`src/rtl/mips_test_pkg.sv`:
```
// Shared definitions for the MIPS self-test sequencer.
// Contents: default widths, sequencer state enum, check-kind constants and
// the helper that picks the first phase with nonzero length.
package mips_test_pkg;

    localparam int unsigned DEF_DATA_W = 32;
    localparam int unsigned DEF_ADDR_W = 8;
    localparam int unsigned DEF_CHK_W  = 4;
    localparam int unsigned DEF_CYC_W  = 16;
    localparam int unsigned RF_ADDR_W  = 5;

    localparam logic CHK_RF = 1'b0;
    localparam logic CHK_DM = 1'b1;

    typedef enum logic [2:0] {
        ST_IDLE,
        ST_LOAD,
        ST_RUN,
        ST_CHECK,
        ST_DONE
    } st_e;

    // Empty phases are skipped: return the earliest phase that has work.
    function automatic st_e first_phase(input logic has_load,
                                        input logic has_run,
                                        input logic has_chk);
        if (has_load) begin
            return ST_LOAD;
        end else if (has_run) begin
            return ST_RUN;
        end else if (has_chk) begin
            return ST_CHECK;
        end
        return ST_DONE;
    endfunction

endpackage

```
`src/rtl/selftest_result_log.sv`:
```
// Comparator and result log for the self-test check phase.
// Ports: clk/reset (sync, active-high); clear starts a fresh result set;
// valid marks a compare cycle; idx/got/exp_val describe the current check;
// mismatch_c is the combinational compare result; err_count saturates at
// all-ones; fail_idx/fail_got/fail_exp hold the first mismatch only.
module selftest_result_log #(
    parameter int unsigned DATA_W = 32,
    parameter int unsigned CHK_W  = 4
) (
    input  logic              clk,
    input  logic              reset,
    input  logic              clear,
    input  logic              valid,
    input  logic [CHK_W-1:0]  idx,
    input  logic [DATA_W-1:0] got,
    input  logic [DATA_W-1:0] exp_val,
    output logic              mismatch_c,
    output logic [CHK_W:0]    err_count,
    output logic [CHK_W-1:0]  fail_idx,
    output logic [DATA_W-1:0] fail_got,
    output logic [DATA_W-1:0] fail_exp
);

    assign mismatch_c = valid && (got != exp_val);

    // Error counter with saturation and first-failure capture.
    always_ff @(posedge clk) begin
        if (reset || clear) begin
            err_count <= '0;
            fail_idx  <= '0;
            fail_got  <= '0;
            fail_exp  <= '0;
        end else if (mismatch_c) begin
            if (err_count == '0) begin
                fail_idx <= idx;
                fail_got <= got;
                fail_exp <= exp_val;
            end
            if (err_count != '1) begin
                err_count <= err_count + (CHK_W+1)'(1);
            end
        end
    end

endmodule

```
`src/rtl/mips_selftest_ctrl.sv`:
```
// Self-test sequencer for the single-cycle MIPS core: loads IMEM from a ROM
// with the core held in reset, runs the core for a set number of cycles, then
// walks a check table against the RF/DMEM debug ports.
// Ports: start/prog_len/run_cycles/chk_count configure a run; prog_addr/
// prog_data read the ROM; imem_* write IMEM; cpu_reset holds the core PC;
// chk_idx/chk_kind/chk_addr/chk_expect read the check table; dbg_* read the
// RF and DMEM; busy/done/pass/err_count/fail_* report the result.
module mips_selftest_ctrl
    import mips_test_pkg::*;
#(
    parameter int unsigned DATA_W       = DEF_DATA_W,
    parameter int unsigned ADDR_W       = DEF_ADDR_W,
    parameter int unsigned CHK_W        = DEF_CHK_W,
    parameter int unsigned CYC_W        = DEF_CYC_W,
    parameter bit          STOP_ON_FAIL = 1'b1
) (
    input  logic              clk,
    input  logic              reset,
    input  logic              start,
    input  logic [ADDR_W-1:0] prog_len,
    input  logic [CYC_W-1:0]  run_cycles,
    input  logic [CHK_W:0]    chk_count,
    output logic [ADDR_W-1:0] prog_addr,
    input  logic [DATA_W-1:0] prog_data,
    output logic              imem_we,
    output logic [ADDR_W-1:0] imem_waddr,
    output logic [DATA_W-1:0] imem_wdata,
    output logic              cpu_reset,
    output logic [CHK_W-1:0]  chk_idx,
    input  logic              chk_kind,
    input  logic [ADDR_W-1:0] chk_addr,
    input  logic [DATA_W-1:0] chk_expect,
    output logic [4:0]        dbg_rf_addr,
    input  logic [DATA_W-1:0] dbg_rf_data,
    output logic [ADDR_W-1:0] dbg_dm_addr,
    input  logic [DATA_W-1:0] dbg_dm_data,
    output logic              busy,
    output logic              done,
    output logic              pass,
    output logic [CHK_W:0]    err_count,
    output logic [CHK_W-1:0]  fail_idx,
    output logic [DATA_W-1:0] fail_got,
    output logic [DATA_W-1:0] fail_exp
);

    st_e               state;
    st_e               tgt_c;
    logic              adv_c;
    logic [ADDR_W-1:0] len_q;
    logic [CHK_W:0]    nchk_q;
    logic [CYC_W-1:0]  run_cnt;
    logic [ADDR_W:0]   ld_cnt;
    logic              ph_b;
    logic              idle_c;
    logic              clear_c;
    logic              chk_valid_c;
    logic              last_chk_c;
    logic              mismatch_c;
    logic              pass_next_c;
    logic [DATA_W-1:0] got_c;

    // ROM data lands one cycle after its address, aligned with the delayed write strobe.
    assign imem_wdata = prog_data;

    assign idle_c      = (state == ST_IDLE) || (state == ST_DONE);
    assign clear_c     = adv_c && idle_c;
    assign chk_valid_c = (state == ST_CHECK) && ph_b;
    assign last_chk_c  = ({1'b0, chk_idx} + (CHK_W+1)'(1)) == nchk_q;

    // Debug addresses only carry the table address during compare cycles.
    assign dbg_rf_addr = (chk_valid_c && chk_kind == CHK_RF) ? RF_ADDR_W'(chk_addr) : '0;
    assign dbg_dm_addr = (chk_valid_c && chk_kind == CHK_DM) ? chk_addr : '0;
    assign got_c       = (chk_kind == CHK_RF) ? dbg_rf_data : dbg_dm_data;

    // On start the old error count is about to be cleared, so it must not gate pass.
    assign pass_next_c = idle_c || ((err_count == '0) && !mismatch_c);

    // Phase-exit detection and the phase that follows.
    always_comb begin
        adv_c = 1'b0;
        tgt_c = state;
        case (state)
            ST_IDLE, ST_DONE: begin
                if (start) begin
                    adv_c = 1'b1;
                    tgt_c = first_phase(prog_len != '0, run_cycles != '0, chk_count != '0);
                end
            end
            ST_LOAD: begin
                if (ld_cnt == {1'b0, len_q}) begin
                    adv_c = 1'b1;
                    tgt_c = first_phase(1'b0, run_cnt != '0, nchk_q != '0);
                end
            end
            ST_RUN: begin
                if (run_cnt == CYC_W'(1)) begin
                    adv_c = 1'b1;
                    tgt_c = first_phase(1'b0, 1'b0, nchk_q != '0);
                end
            end
            ST_CHECK: begin
                if (ph_b && (last_chk_c || (STOP_ON_FAIL && mismatch_c))) begin
                    adv_c = 1'b1;
                    tgt_c = ST_DONE;
                end
            end
            default: begin
                adv_c = 1'b1;
                tgt_c = ST_IDLE;
            end
        endcase
    end

    // Sequencer state, counters and registered outputs.
    always_ff @(posedge clk) begin
        if (reset) begin
            state      <= ST_IDLE;
            cpu_reset  <= 1'b1;
            busy       <= 1'b0;
            done       <= 1'b0;
            pass       <= 1'b0;
            imem_we    <= 1'b0;
            imem_waddr <= '0;
            prog_addr  <= '0;
            chk_idx    <= '0;
            len_q      <= '0;
            nchk_q     <= '0;
            run_cnt    <= '0;
            ld_cnt     <= '0;
            ph_b       <= 1'b0;
        end else begin
            imem_we <= 1'b0;
            case (state)
                ST_IDLE, ST_DONE: begin
                    if (start) begin
                        len_q     <= prog_len;
                        nchk_q    <= chk_count;
                        run_cnt   <= run_cycles;
                        prog_addr <= '0;
                        ld_cnt    <= '0;
                        chk_idx   <= '0;
                        ph_b      <= 1'b0;
                    end
                end
                ST_LOAD: begin
                    // ld_cnt counts address-issue cycles; one extra cycle drains the write.
                    if (ld_cnt != {1'b0, len_q}) begin
                        imem_we    <= 1'b1;
                        imem_waddr <= prog_addr;
                        ld_cnt     <= ld_cnt + (ADDR_W+1)'(1);
                        if ((ld_cnt + (ADDR_W+1)'(1)) < {1'b0, len_q}) begin
                            prog_addr <= prog_addr + ADDR_W'(1);
                        end
                    end
                end
                ST_RUN: begin
                    run_cnt <= run_cnt - CYC_W'(1);
                end
                ST_CHECK: begin
                    if (!ph_b) begin
                        ph_b <= 1'b1;
                    end else begin
                        ph_b <= 1'b0;
                        if (!adv_c) begin
                            chk_idx <= chk_idx + CHK_W'(1);
                        end
                    end
                end
                default: ;
            endcase
            if (adv_c) begin
                state     <= tgt_c;
                cpu_reset <= (tgt_c != ST_RUN);
                busy      <= (tgt_c == ST_LOAD) || (tgt_c == ST_RUN) || (tgt_c == ST_CHECK);
                done      <= (tgt_c == ST_DONE);
                pass      <= (tgt_c == ST_DONE) && pass_next_c;
            end
        end
    end

    selftest_result_log #(
        .DATA_W (DATA_W),
        .CHK_W  (CHK_W)
    ) u_log (
        .clk        (clk),
        .reset      (reset),
        .clear      (clear_c),
        .valid      (chk_valid_c),
        .idx        (chk_idx),
        .got        (got_c),
        .exp_val    (chk_expect),
        .mismatch_c (mismatch_c),
        .err_count  (err_count),
        .fail_idx   (fail_idx),
        .fail_got   (fail_got),
        .fail_exp   (fail_exp)
    );

endmodule

```
`config.mk`:
```
export PLATFORM = asap7
export DESIGN_NAME = mips_selftest_ctrl
export DESIGN_NICKNAME = d
export VERILOG_FILES = /design/src/rtl/mips_test_pkg.sv /design/src/rtl/selftest_result_log.sv /design/src/rtl/mips_selftest_ctrl.sv
export SDC_FILE = /design/constraint.sdc
export NUM_CORES = 1
export LEC_CHECK = 0
export BUFFER_PORTS_ARGS = -buffer_cell BUFx2_ASAP7_75t_R
export CORE_UTILIZATION = 30
export CORNER = BC
export DETAILED_ROUTE_END_ITERATION = 10
export PLACE_DENSITY_LB_ADDON = 0.2
export SLEW_MARGIN = 20
export SYNTH_ARGS = -nofsm -noshare
export SYNTH_HDL_FRONTEND = slang
export SYNTH_SLANG_ARGS = --single-unit
```
`constraint.sdc`:
```
# times in ps, capacitances in fF
create_clock -name clk -period 350 [get_ports clk]
set_clock_uncertainty 20 [all_clocks]
set_input_delay 70 -clock clk [delete_from_list [all_inputs] [get_ports clk]]
set_output_delay 70 -clock clk [all_outputs]
set_load 2 [all_outputs]
```
Word level (Yosys, flattened, before mapping)
Index checks and enable logic that the tools add are counted.

word-level totals
  logic and storage cells = 132
  bits of input ports = 169
  output and inout port bits = 143
  bits in registers = 140

operators by class
  order comparisons = 1
  reduce and logical (&&, ||, !) cells = 36
  add/sub/neg operators = 6
  bitwise operators = 2
  mux-type cells = 49
  eq/ne operators = 20

operator list
  operator                                             number
  2-to-1 mux 3 bit                                     12
  2-to-1 mux 32 bit                                    1
  2-to-1 mux 8 bit                                     4
  != test 32 bit                                       1
  one-hot mux 16 bit (2 select lines)                  1
  nonzero test 16 bit                                  2
  2-to-1 mux 1 bit                                     18
  2-to-1 mux 9 bit                                     2
  one-hot mux 9 bit (2 select lines)                   1
  == test 16 x 1 -> 1 bit (second input constant)      1
  2-to-1 mux 16 bit                                    1
  one-hot mux 8 bit (2 select lines)                   1
  subtractor 16 x 1 -> 16 bit (second input constant)  1
  == test 3 x 2 -> 1 bit (second input constant)       4
  2-to-1 mux 4 bit                                     3
  one-hot mux 3 bit (4 select lines)                   1
  AND reduction 2 bit                                  6
  != test 2 bit (second input constant)                5
  nonzero test 5 bit                                   2
  adder 9 x 1 -> 9 bit (second input constant)         1
  == test 9 x 8 -> 1 bit                               1
  < comparator 9 x 8 -> 1 bit                          1
  != test 9 x 8 -> 1 bit                               1
  adder 8 x 1 -> 8 bit (second input constant)         1
  23 further kinds                                     42

Logic depth before layout (Yosys ltp)
Gate-level depths: netlist of the first run.

  depth in word-level cells = 12
  depth in mapped cells = 12

Cells and area by module
Synthesis of the first run repeated with hierarchy kept, for this count alone.

unflattened totals
  cells, all modules = 974
  area total of the unflattened synthesis = 118.113 um^2

modules (own cells, without submodules)
  module               area an instance (um^2)  cells each  instances
  mips_selftest_ctrl   68.234                   597         1
  selftest_result_log  49.878                   377         1

Worst setup path after synthesis of the first run
OpenSTA, ideal clock, no wires.

  path kind = input to register
  start = input chk_kind
  end = register u_log.fail_idx[3]
  arrival time = 305.7 ps
  setup time = 15.2 ps
  stages on the path = 12
  required time = 314.8 ps
  setup slack = 9.1 ps
  path through = BUFx2 AND2x2 AO21x1 XNOR2x2 AND4x1 AND5x1 AND4x2 OR3x1 BUFx6f BUFx12f BUFx6f OA211x2

between the ends
  longest elaborated chain between the ends = 9

RTL lines
  item                                line                       text
  start, declared                     mips_selftest_ctrl.sv:30   input logic chk_kind,
  2-to-1 mux 32 bit (*)               mips_selftest_ctrl.sv:73   assign got_c = (chk_kind == CHK_RF) ? dbg_rf_data : dbg_dm_data;
  != test 32 bit (*)                  selftest_result_log.sv:24  assign mismatch_c = valid && (got != exp_val);
  logical AND 1 bit (*)               selftest_result_log.sv:24
  logical OR 1 bit                    mips_selftest_ctrl.sv:102  if (ph_b && (last_chk_c || (STOP_ON_FAIL && mismatch_c))) begin
  logical AND 1 bit                   mips_selftest_ctrl.sv:102
  2-to-1 mux 1 bit                    mips_selftest_ctrl.sv:102
  one-hot mux 1 bit (4 select lines)  mips_selftest_ctrl.sv:82   case (state)
  logical AND 1 bit                   mips_selftest_ctrl.sv:66   assign clear_c = adv_c && idle_c;
  logical OR 1 bit                    selftest_result_log.sv:28  if (reset || clear) begin
  end signal, assigned                selftest_result_log.sv:35  fail_idx <= idx;
  end, declared                       selftest_result_log.sv:19  output logic [CHK_W-1:0] fail_idx,

Every way passes the cells marked *; elsewhere a longest branch is shown, timed or not.
A chain may end at the register's enable or synchronous reset.

Worst setup path after layout of the first run
  start = register state[1]
  end = output dbg_rf_addr[2]

between the ends
  longest elaborated chain between the ends = 4

RTL lines
  item                    line                       text
  start, declared         mips_selftest_ctrl.sv:46   st_e state;
  start signal, assigned  mips_selftest_ctrl.sv:172  state <= tgt_c;
  == test 3 x 2 -> 1 bit  mips_selftest_ctrl.sv:67   assign chk_valid_c = (state == ST_CHECK) && ph_b;
  logical AND 1 bit       mips_selftest_ctrl.sv:67
  logical AND 1 bit       mips_selftest_ctrl.sv:71   assign dbg_rf_addr = (chk_valid_c && chk_kind == CHK_RF) ? RF_ADDR_W'(chk_addr) : '0;
  2-to-1 mux 5 bit        mips_selftest_ctrl.sv:71
  end, declared           mips_selftest_ctrl.sv:33   output logic [4:0] dbg_rf_addr,

Every way passes these cells.

==> impl.org, run 1 <==
** Route
- After detailed routing, the average wire length per cell comes to 2.377 um.
- Summed over all layers, the routed wires come to 3204 um.
- DRT M2 WL :: 1359 um
- Drt first-iter violations :: 203
- DR DRC count :: 0
- Total via count after detailed routing :: 9407
- The first TritonRoute pass finished after 4 iterations.
- Once detail routing completed, the nets flagged for antenna violations numbered 0.
- In the detailed route, the total length drawn on M3 is 1381 um.
- In the detailed route, the total length drawn on M4 is 305 um.
- Using the TritonRoute via totals, the vias-per-cell ratio works out to 6.978.

** Pwr
- For this design the static power due to leakage is 96.13 nW.
- Maximum vdd ir drop :: 3.614 mV
- In this run the power density over the cells is 13120 nW/um^2.

** Floorplan
- The floorplan step set the die width to 21.82 um.
- Chip height :: 21.82 um
- Area of the core :: 389.5 sq um
- Initial cell density of the core :: 0.3026
- In this run the count of I/O pins placed on the die edge is 312.
- The die covers 476.2 sq um.
- Num rows :: 73

** Layout
- Number of antenna repair diodes :: 0
- Fill cells in the final layout number 1952.
- Multi-input gate area in the final layout :: 63.73 sq um
- For this run, the share of the core covered by cells in the final layout is 0.3678.
- Proportion of layout cells with a drive suffix above 1 :: 0.4692
- Summing all flip-flop and latch instances after layout gives 40.55 sq um.
- Area overhead of the layout relative to synthesis :: 21.57%
- Layout Cells excl Fill :: 1348
- Final std cell area, no fill :: 143.3 sq um
- Net count of the finished layout :: 1359

** Synth
- Count of unique library cells instantiated by Yosys :: 40
- The cell area that synthesis handed to floorplanning was 117.9 sq um.
- In the synthesized netlist the dominant register cell turns out to be DFFHQNx1.
- Ranking of synthesized cells by area :: DFFHQNx1 34%, OA211x2 9.7%, NAND2x1 7.6%, XNOR2x2 5.7%, BUFx2 4.9%
- Synthesized area per cell :: 0.1206 sq um
- Compound-gate portion of the synthesized area :: 0.2441
- Of all flip-flops after synthesis, the portion carrying an async set or reset was 0.
- Of the total synthesized cell area, the portion taken by full adders, half adders and majority gates is 0.002227.
- Yosys warns :: 1
- The share of synthesized area in the top cell type comes to 0.3439.
- Register area share after synthesis :: 0.3439
- Cell taking the most area after synthesis :: DFFHQNx1
- After synthesis, the largest family of logic cells by area is compound AO/OA/AOI/OAI gates.
- Number of synthesized register bits :: 139
- Counting every net in the synthesized netlist gives 1146.
- Syn Inst Count :: 977
- Of the total synthesized cell area, the portion taken by XOR and XNOR cells is 0.05987.
- Simple-Gate Fraction of Synth Area :: 0.2337

** Global routing
- In the global route stage, overall resource usage came out at 0.07969.
- The first global-routing pass estimated 4768 um of wire.
- Entering global routing, the biggest net connects 58 pins.
- The number of global-route vias before repair was 8614.
- After global routing the overflow that remains totals 0.

** Clock tree
- CTS tree :: built
- Counting every sink on the clock net gives 139.
- In this run the deepest clock path goes through 2 buffers.
- The cell sitting at the root of the clock tree is a BUFx4.
- Number of setup buffers added after CTS :: 0
- Total CTS buffers :: 17
- The H-tree was split into 4 levels.
- Clock-pin slew was measured on the worst setup and hold paths at 12 ps.
- Insertion delay of the later-clocked pin in the worst-skew pair :: 64 ps

** STA
- Post-route worst hold slack :: 7.366 ps
- Period utilisation layout :: 0.9518
- Final-report setup violation count :: 0
- The final max-slew violation count was 0.
- Relative slew slack :: 0.7245
- Worst Max-Slew Pin Slew :: 88.18 ps
- Setup repair after global routing left no endpoint under its margin.
- Sum of negative setup slack :: 0 ps
- For the finished layout, the period the worst path requires is 333.1 ps.
- Derived from the worst setup path, the maximum achievable clock frequency is 3002 MHz.
- The number of hold-slack violations in the final timing report is 0.

** Worst setup path
- Crit path largest cell delay :: 54 ps
- Crit-path most repeated cell :: AND3x1
- The slowest stage of the critical path belongs to the cell DFFHQNx1.
- Crit Path Class :: reg -> out
- Critical path's top delay family :: simple AND/OR/NAND/NOR gates
- Of all nets on the critical path, the largest fanout is 14.
- Required time of the worst setup path :: 260 ps
- Crit path DAT :: 243 ps
- Walking the worst path, the cells encountered are INVx1 -> AND3x1 -> AND2x4 -> AND3x1 -> BUFx2.
- The worst setup path is captured at an output pin.
- Combined buffer and inverter count along the critical path :: 2
- The worst setup path is launched from a register.

** Place
- Post-DP HPWL :: 2489 um
- Counting tap cells, the placed design contains a total of 1316 instances.
- The placed instances occupy a cell area of 136.4 sq um.
- At the end of routability-driven placement, the weighted congestion stood at 0.5602.
- Input and output buffers added on the ports amount to 247.

** Flow run
- Maximum capacitance violations :: 0

** Worst hold path
- The tightest min-delay check is of the in -> reg type.

** Outcome
- The flow ran to the end, and the final reports show no timing, DRC or antenna violations.
## final cells by class
class | count | share of cell area
clock buffer | 28 | 0.04487
multi-input combinational | 612 | 0.4448
clock inverter | 3 | 0.001933
tap | 146 | 0.02971
inverter | 131 | 0.04009
sequential | 139 | 0.2830
timing repair buffer | 289 | 0.1557
## registers in the layout (all words and copies together), names as in the netlist, 5 cells and up
name / count
ld_cnt: 9
len_q: 8
u_log.fail_got: 32
nchk_q: 5
imem_waddr: 8
prog_addr: 8
u_log.fail_exp: 32
run_cnt: 16
u_log.err_count: 5
## Yosys cell counts (9+ instances only)
master / number
NOR2x1: 31
OAI21x1: 9
AND2x2: 41
AND5x1: 11
AO32x1: 9
AOI21x1: 20
AND3x1: 43
OR3x1: 36
AO21x1: 66
INVx1: 130
XNOR2x2: 42
OR4x1: 11
BUFx6f: 11
AND4x1: 16
OA211x2: 98
OA21x2: 39
BUFx2: 80
DFFHQNx1: 139
NAND2x1: 103
## worst reg2reg max path, delay by kind of cell (launching register included)
| kind | cells | stage delay [ps] |
|---|---|---|
| AOI/OAI and AO/OA | 5 | 84 |
| DFF | 1 | 55 |
| and+or+nand+nor | 4 | 134 |
## through the flow
| stage | setup WS, ps | power, mW |
|---|---|---|
| floorplan | 9.116 | 1.023 |
| detailed placement | -12.45 | 1.109 |
| global route | 6.263 | 1.932 |
| CTS | 1.506 | 1.894 |
| global placement | -7.006 | 1.110 |
| finish | 16.87 | 1.880 |
## cells in the final DEF, fill, tap and decap left out, types with 11 or more instances in the layout
master and instances:
BUFx2 250, OA211x2 98, OR3x1 35, OA21x2 39, AOI21x1 20, AND3x1 43
OR4x1 11, AND5x1 11, AND4x1 16, INVx1 130, NOR2x1 31, BUFx6f 11
BUFx10 16, DFFHQNx1 138, XNOR2x2 42, AO21x1 66, NAND2x1 103, AND2x2 40
BUFx3 30
## worst paths after layout
kind	startpoint	end	slack, ps	depth (start not counted)
worst min-delay path	prog_len[1]	len_q[1]	7	2
worst min register to register	u_log.err_count[4]	u_log.err_count[4]	24	1
worst max-delay path	state[1]	dbg_rf_addr[2]	17	5
worst max register to register	ld_cnt[0]	prog_addr[5]	44	9
## where the power goes
group	internal, mW	total [mW]	switching, mW
sequential	0.646	0.680	0.0334
clock	0.530	0.789	0.259
combinational	0.213	0.412	0.199
total	1.39	1.88	0.491
## cells by family (layout without fill, tap and decap cells)
logic type      count (synthesis)  after routing
simple gates                  305            305
compound gates                261            261
buf+inv                       226            451
flops                         139            139
xor+xnor                       44             44
fa+ha+maj                       2              2
## layer usage
metal  track usage  part of all wire  up-vias
M1               -                 -     3733
M2          0.1878              0.42     4953
M3          0.1425              0.43      532
M4         0.03337             0.095      183
M5         0.02880             0.049        6
M6       0.0002608                 0        0
M7               0                 0        -
## what timing repair did
| action | CTS | global route |
|---|---|---|
| resized for setup | 0 | 2 |
| hold buffers | 1 | 0 |
| setup endpoints to repair | 0 | 13 |
| endpoints found under the hold margin | 1 | 0 |
No activity file was read; power rests on OpenSTA's default activity.
==> run 2, diff against run 1 <==
CTS_CLUSTER_SIZE = 25   (was not set)
MAX_ROUTING_LAYER = M5   (was not set)
==> run 2 against run 1 <==
Die area did not move. Via count up 1.0%. Setup slack got worse by 1.7 ps. Utilization is 0.14 points lower. Critical path depth unchanged. Cell count is 0.15% higher. Clock power shrank 11%. Critical endpoint unchanged.
==> impl.org, run 2 (synthesis results as in run 1) <==
** Pwr
- Internal power consumption :: 1.286 mW (-7.4%)
- The proportion of power drawn by the clock network is 0.391 (-0.028).
- Fraction of power consumed by sequential logic :: 0.379 (+0.017)
- Tot Pwr :: 1.793 mW (-4.6%)
- LEAKAGE :: 95.23 nW (-0.94%)
- The power density of the placed cells was 12560 nW/um^2 (-4.3%).
- The net switching power of the design is 0.5067 mW (+3.2%).
- Maximum vdd ir drop :: 4.824 mV (+33%)
- Net Sw Frac :: 0.2826 (+0.02139)
- The relative contribution of combinational cells to total power is 0.230 (+0.011).

** Floorplan
- The placeable core area was 389.5 sq um (unchanged).
- Overall die width :: 21.82 um (unchanged)
- The number of placement rows came to 73 (unchanged).
- Chip height :: 21.82 um (unchanged)
- Area of the die :: 476.2 sq um (unchanged)
- The initial core utilization was 0.3026 (unchanged).
- IO Count :: 312 (unchanged)

** Global routing
- The wire length of the first global-routing pass came to 4773 um (+0.10%).
- Aggregate global routing overflow :: 0 (unchanged)
- The pin count of the biggest net entering global routing is 58 (unchanged).
- The total routing usage reported by global routing is 0.1038 (+0.02413).
- Vias in the first global route :: 8545 (-0.80%)

** Clock tree
- The total clock sinks came to 139 (unchanged).
- Root buffer cell :: BUFx4
- CTS tree :: built
- The total number of H-tree levels is 4 (unchanged).
- The clock transition at the register clock pins on the worst setup and hold paths after CTS was 15 ps (+3 ps).
- The maximum root-to-sink buffer count came to 2 (unchanged).
- Insertion delay of the later-clocked pin in the worst-skew pair :: 65 ps (+2 ps)
- Total CTS buffers :: 17 (unchanged)
- The post-CTS setup buffer count is 0 (unchanged).

** Flow run
- The total of max-cap violations is 0 (unchanged).

** Worst setup path
- The worst setup path is of the reg -> out kind.
- Top fanout value on the critical path :: 14 (unchanged)
- Setup crit end kind :: output pin
- The signal arrival time at the worst endpoint was 245 ps (+2 ps).
- Nature of the critical path startpoint :: register
- Required time of the worst setup path :: 260 ps (about the same)

** Route
- The initial detailed-routing violation count is 196 (-3.4%).
- The post-route DRC violation count was 0 (unchanged).
- The post-detailed-routing wire length came to 3218 um (+0.44%).
- The average vias per placed instance was 7.041 (+0.89%).
- The total vias in the final route came to 9505 (+1.0%).
- The number of optimization iterations in the first detailed-route pass was 3 (-1).
- Post-DRT Antenna Nets :: 0 (unchanged)
- The routed length per placed instance came to 2.384 um (+0.29%).

** STA
- The total negative slack is 0 ps (unchanged).
- The final max-slew violation count came to 0 (unchanged).
- Period utilisation layout :: 0.9567 (+0.004953)
- The maximum clock frequency was 2986 MHz (-0.52%).
- The setup-violating endpoint count in the final report came to 0 (unchanged).
- RSZ-0062 raised after global routing :: no
- Final count of hold timing violations :: 0 (unchanged)
- Post-route worst hold slack :: 6.471 ps (-0.8958 ps)
- Clock period minus worst slack :: 334.9 ps (+1.733 ps)
- The max-slew headroom at the worst pin is 0.7224 (-0.002012).
- The actual slew at the worst max-slew pin came to 88.82 ps (+0.6437 ps).

** Layout
- Compared with the post-synthesis result, the final layout area differs by 21.12%.
- The count of nets after finishing came to 1360 (+0.074%).
- The diode insertion count for antenna repair is 0 (unchanged).
- Proportion of layout cells with a drive suffix above 1 :: 0.4701 (+0.0008817)
- Number of fillers in the final layout :: 1946 (-0.31%)
- Most used cells in the layout excluding fill and tap cells :: 248 x BUFx2, 138 x DFFHQNx1, 130 x INVx1, 103 x NAND2x1, 98 x OA211x2
- Most common library cell in the layout ignoring fill and taps :: BUFx2
- In the final layout, the registers with the most flip-flops are u_log.fail_exp x32, u_log.fail_got x32, run_cnt x16.
- Layout Cells excl Fill :: 1350 (+0.15%)

** Outcome
- The flow ran to the end, and the final reports show no timing, DRC or antenna violations.

** Place
- Post-DP HPWL :: 2497 um (+0.32%)
- The number of cells after detailed placement is 1317 (+0.076%).
- Global placement routability congestion :: 0.6036 (+7.7%)
- Port buffer count :: 247 (unchanged)

** Worst hold path
- Class of the tightest hold or removal check :: in -> reg
## run 2: changes by cell type in the layout (fill, tap and decap cells not counted), sizes merged
cell and change:
BUF -3, CKINVDC +1, INV +4
## run 2: layout make-up
class / instances / area [sq um] / area share
flip-flops and latches: 139 / 40.55 / 0.2840
clock buffers: 24 / 5.088 / 0.03564
clock inverters: 8 / 0.9914 / 0.006945
multi-input cells: 612 / 63.73 / 0.4464
repair buffers: 290 / 22.39 / 0.1569
well taps: 146 / 4.257 / 0.02982
inverters: 131 / 5.745 / 0.04024
## run 2: power groups by stage
stage          sequential, mW  combinational [mW]  clock, mW
6_report                0.679               0.413      0.701
3_5_place_dp            0.698               0.412          0
2_1_floorplan           0.689               0.334          0
4_1_cts                 0.679               0.414      0.711
3_3_place_gp            0.698               0.413          0
5_1_grt                 0.681               0.432      0.729
## run 2: path summary, 6_finish.rpt
kind / from / to / slack (ps) / cells past startpoint
max: state[0] / dbg_rf_addr[2] / 15 / 5
min: chk_expect[6] / u_log.fail_exp[6] / 6 / 2
max reg2reg: ld_cnt[0] / prog_addr[5] / 45 / 9
min reg2reg: u_log.err_count[4] / u_log.err_count[4] / 24 / 1
## run 2: critical path, cell delays in order (launching register included)
cell and delay (ps):
DFFHQNx2 55, INVx1 17, AND3x1 40, AND2x4 29
AND3x1 20, BUFx2 15
## run 2: stage by stage
step | setup slack, ps | instance area [sq um] | util
CTS | 0.4529 | 142.7 | 0.3663
detailed placement | -12.26 | 136.5 | 0.3505
global route | 4.552 | 142.8 | 0.3665
floorplan | 9.116 | 117.9 | -
finish | 15.14 | 142.8 | 0.3665
global placement | -6.774 | 136.5 | 0.3505
## run 2: repair_timing
| item | in CTS | in global routing |
|---|---|---|
| hold endpoints to repair | 1 | 0 |
| hold buffers | 1 | 0 |
| resized for setup | 0 | 2 |
| endpoints found under the setup margin | 0 | 13 |
## run 2: layer usage
metal	up-vias	share of wire	wire length [um]	track usage
M4	195	0.089	285	0.02714
M6	0	0	0	-
M2	5044	0.43	1372	0.1936
M5	0	0.049	157	0.02896
M7	-	0	0	-
M1	3736	-	-	-
M3	530	0.44	1403	0.1430
==> run 3, diff against run 2 <==
REMOVE_ABC_BUFFERS = 1   (was not set)
==> run 3 against run 2 <==
Wire length is 1.2% lower. Design area about the same. Non-clock buffer count up 3. Global-route usage decreased by 0.050 points. Count of clock-buffer cells in the layout grew 5. Register-to-register slack got worse by 3 ps. Hold slack improved by 1.1 ps. Sequential power about the same.
==> impl.org, run 3 (synthesis results as in run 1) <==
** Outcome
- Run status :: complete, no violations

** Route
- DR DRC count :: 0 (unchanged)
- The routed length per placed instance is 2.352 um (-1.3%).
- The post-detailed-routing wire length was 3180 um (-1.2%).
- The number of nets with antenna violations after detailed routing is 0 (unchanged).
- The average vias per placed instance came to 6.925 (-1.7%).
- Router iterations before antenna repair :: 4 (+1)
- The total vias in the final route came to 9362 (-1.5%).
- Drt first-iter violations :: 283 (+44%)

** STA
- Number of pins exceeding their max-slew limit in the final report :: 0 (unchanged)
- Final count of hold timing violations :: 0 (unchanged)
- Worst setup margin :: 14.17 ps (-0.9690 ps)
- The maximum clock frequency is 2978 MHz (-0.29%).
- Setup repair after global routing left no endpoint under its margin.
- The actual slew at the worst max-slew pin was 92.14 ps (+3.322 ps).
- The setup-violating endpoint count in the final report came to 0 (unchanged).
- The minimum period implied by the final worst setup slack is 335.8 ps (+0.9690 ps).
- The total negative slack was 0 ps (unchanged).
- Relative slew slack :: 0.7121 (-0.01038)
- Period utilisation layout :: 0.9595 (+0.002769)

** Floorplan
- The area of the die came to 476.2 sq um (unchanged).
- Initial cell density of the core :: 0.3026 (unchanged)
- The die width was 21.82 um (unchanged).
- The I/O pin count is 312 (unchanged).
- The number of placement rows is 73 (unchanged).
- Chip height :: 21.82 um (unchanged)
- Area of the core :: 389.5 sq um (unchanged)

** Pwr
- The switching share of total power was 0.2684 (-0.01420).
- The sequential cell fraction of total power is 0.382 (+0.003).
- LEAKAGE :: 95.37 nW (+0.15%)
- The net switching power of the design is 0.4760 mW (-6.1%).
- The maximum vdd drop is 3.788 mV (-21%).
- The power density of the placed cells is 12430 nW/um^2 (-1.0%).
- The internal power was 1.298 mW (+0.87%).
- The proportion of power drawn by the clock network was 0.385 (-0.006).
- The relative contribution of combinational cells to total power is 0.232 (+0.002).

** Layout
- Proportion of layout cells with a drive suffix above 1 :: 0.4718 (+0.001708)
- Regs by FF count :: u_log.fail_exp x32, u_log.fail_got x32, run_cnt x16
- Layout Cells excl Fill :: 1352 (+0.15%)
- The fraction of the core area covered by cells at the end of the flow was 0.3662 (about the same).
- Leaving out fill and tap cells, the most frequent cell in the layout is BUFx2.
- The count of nets after finishing is 1363 (+0.22%).
- Most used cells in the layout excluding fill and tap cells :: 251 x BUFx2, 138 x DFFHQNx1, 130 x INVx1, 103 x NAND2x1, 98 x OA211x2
- The diode insertion count for antenna repair is 0 (unchanged).
- The synthesis-to-layout area growth came to 21.02% (about the same).

** Worst setup path
- The delay of the slowest cell on the worst path came to 55 ps (about the same).
- Combined buffer and inverter count along the critical path :: 2 (unchanged)
- The slowest stage of the critical path belongs to the cell DFFHQNx2.
- Required time of the worst setup path :: 260 ps (about the same)
- Startpoint of the most critical setup path :: state[0]
- The critical path in this run is classified as reg -> out.
- Crit path DAT :: 246 ps (about the same)
- In this run the critical register-to-register path is captured at cpu_reset.
- Critical path's top delay family :: simple AND/OR/NAND/NOR gates
- The maximum net fanout on the critical path came to 14 (unchanged).
- Setup crit end kind :: output pin
- Crit path depth :: 5 (unchanged)
- The cell depth of the worst flop-to-flop path came to 9 (unchanged).
- The worst setup path is launched from a register.
- Register-to-Register Setup Slack :: 41 ps (-3 ps)
- CP Cell Sequence :: INVx1 -> AND3x2 -> AND2x2 -> AND3x1 -> BUFx2
- Worst R2R Start :: run_cnt[0]
- The critical path ends at dbg_dm_addr[7].

** Global routing
- The total routing usage reported by global routing is 0.1033 (-0.0005032).
- Aggregate global routing overflow :: 0 (unchanged)
- The wire length of the first global-routing pass came to 4786 um (+0.27%).
- The number of global-route vias before repair is 9013 (+5.5%).
- The pin count of the biggest net entering global routing came to 41 (-29%).

** Clock tree
- Root buffer cell :: BUFx4
- Number of clock sinks :: 139 (unchanged)
- The number of buffers created by CTS is 17 (unchanged).
- Clock Pin Slew Worst Setup and Hold Paths :: 13 ps (-2 ps)
- H-tree lvl count :: 4 (unchanged)
- The maximum root-to-sink buffer count was 2 (unchanged).
- Insertion delay of the later-clocked pin in the worst-skew pair :: 63 ps (-2 ps)
- TritonCTS built the clock tree.

** Place
- The weighted congestion reported at the end of routability-driven placement was 0.6475 (+7.3%).
- The count of buffers inserted at the top-level ports is 247 (unchanged).
- The number of cells after detailed placement was 1320 (+0.23%).
- The sum of net half-perimeters after detailed placement came to 2481 um (-0.62%).
- Worst slack, placed :: -18.77 ps (-6.511 ps)

** Worst hold path
- Class of the tightest hold or removal check :: in -> reg

** Flow run
- Maximum capacitance violations :: 0 (unchanged)
-- run 3: cell types whose count changed in the layout (fill, tap and decap cells not counted), sizes merged --
cell     delta
BUF         +8
CKINVDC     -1
INV         -5
-- run 3: worst min path at each step --
stage | startpoint | to | depth (start not counted)
6_report | chk_expect[9] | u_log.fail_exp[9] | 2
2_1_floorplan | busy | busy | 1
3_5_place_dp | busy | busy | 1
4_1_cts | chk_expect[11] | u_log.fail_exp[11] | 2
3_3_place_gp | u_log.err_count[4] | u_log.err_count[4] | 1
5_1_grt | chk_expect[9] | u_log.fail_exp[9] | 2
-- run 3: final cells by class --
type                    instances  area [sq um]
flip-flops and latches        139         40.55
well taps                     146         4.257
inverters                     131         5.745
multi-input cells             612         63.69
clock inverters                 2        0.1458
clock buffers                  29         5.540
repair buffers                293         22.72
fillers                      2008         246.9
-- run 3: stage by stage --
| step | hold slack (ps) | total power [mW] | area, sq um |
|---|---|---|---|
| after CTS | 4.153 | 1.784 | 142.6 |
| after floorplan | 20.30 | 0.9908 | 109.9 |
| after detailed placement | 23.12 | 1.109 | 136.8 |
| after global placement | 23.63 | 1.110 | 136.8 |
| after global routing | 4.033 | 1.822 | 142.6 |
| final | 7.570 | 1.774 | 142.6 |
-- run 3: power by group through the flow --
stage	registers, mW	clock network [mW]	logic (mW)
floorplan	0.694	0	0.297
global placement	0.697	0	0.413
detailed placement	0.696	0	0.412
CTS	0.679	0.692	0.414
global route	0.681	0.710	0.432
finish	0.678	0.683	0.412
-- run 3: per-layer routing --
metal / track usage / wire, um / vias to the layer above
M7: - / 0 / -
M3: 0.1358 / 1309 / 531
M2: 0.1755 / 1289 / 4887
M5: 0.02534 / 138 / 0
M1: - / - / 3741
M6: - / 0 / 0
M4: 0.05751 / 443 / 203
-- run 3: timing repair --
| action | 4_1_cts | 5_1_grt |
|---|---|---|
| setup buffers | 0 | 0 |
| resized for setup | 1 | 1 |
| hold endpoints to repair | 2 | 0 |
| hold buffers | 1 | 0 |
| endpoints found under the setup margin | 2 | 13 |
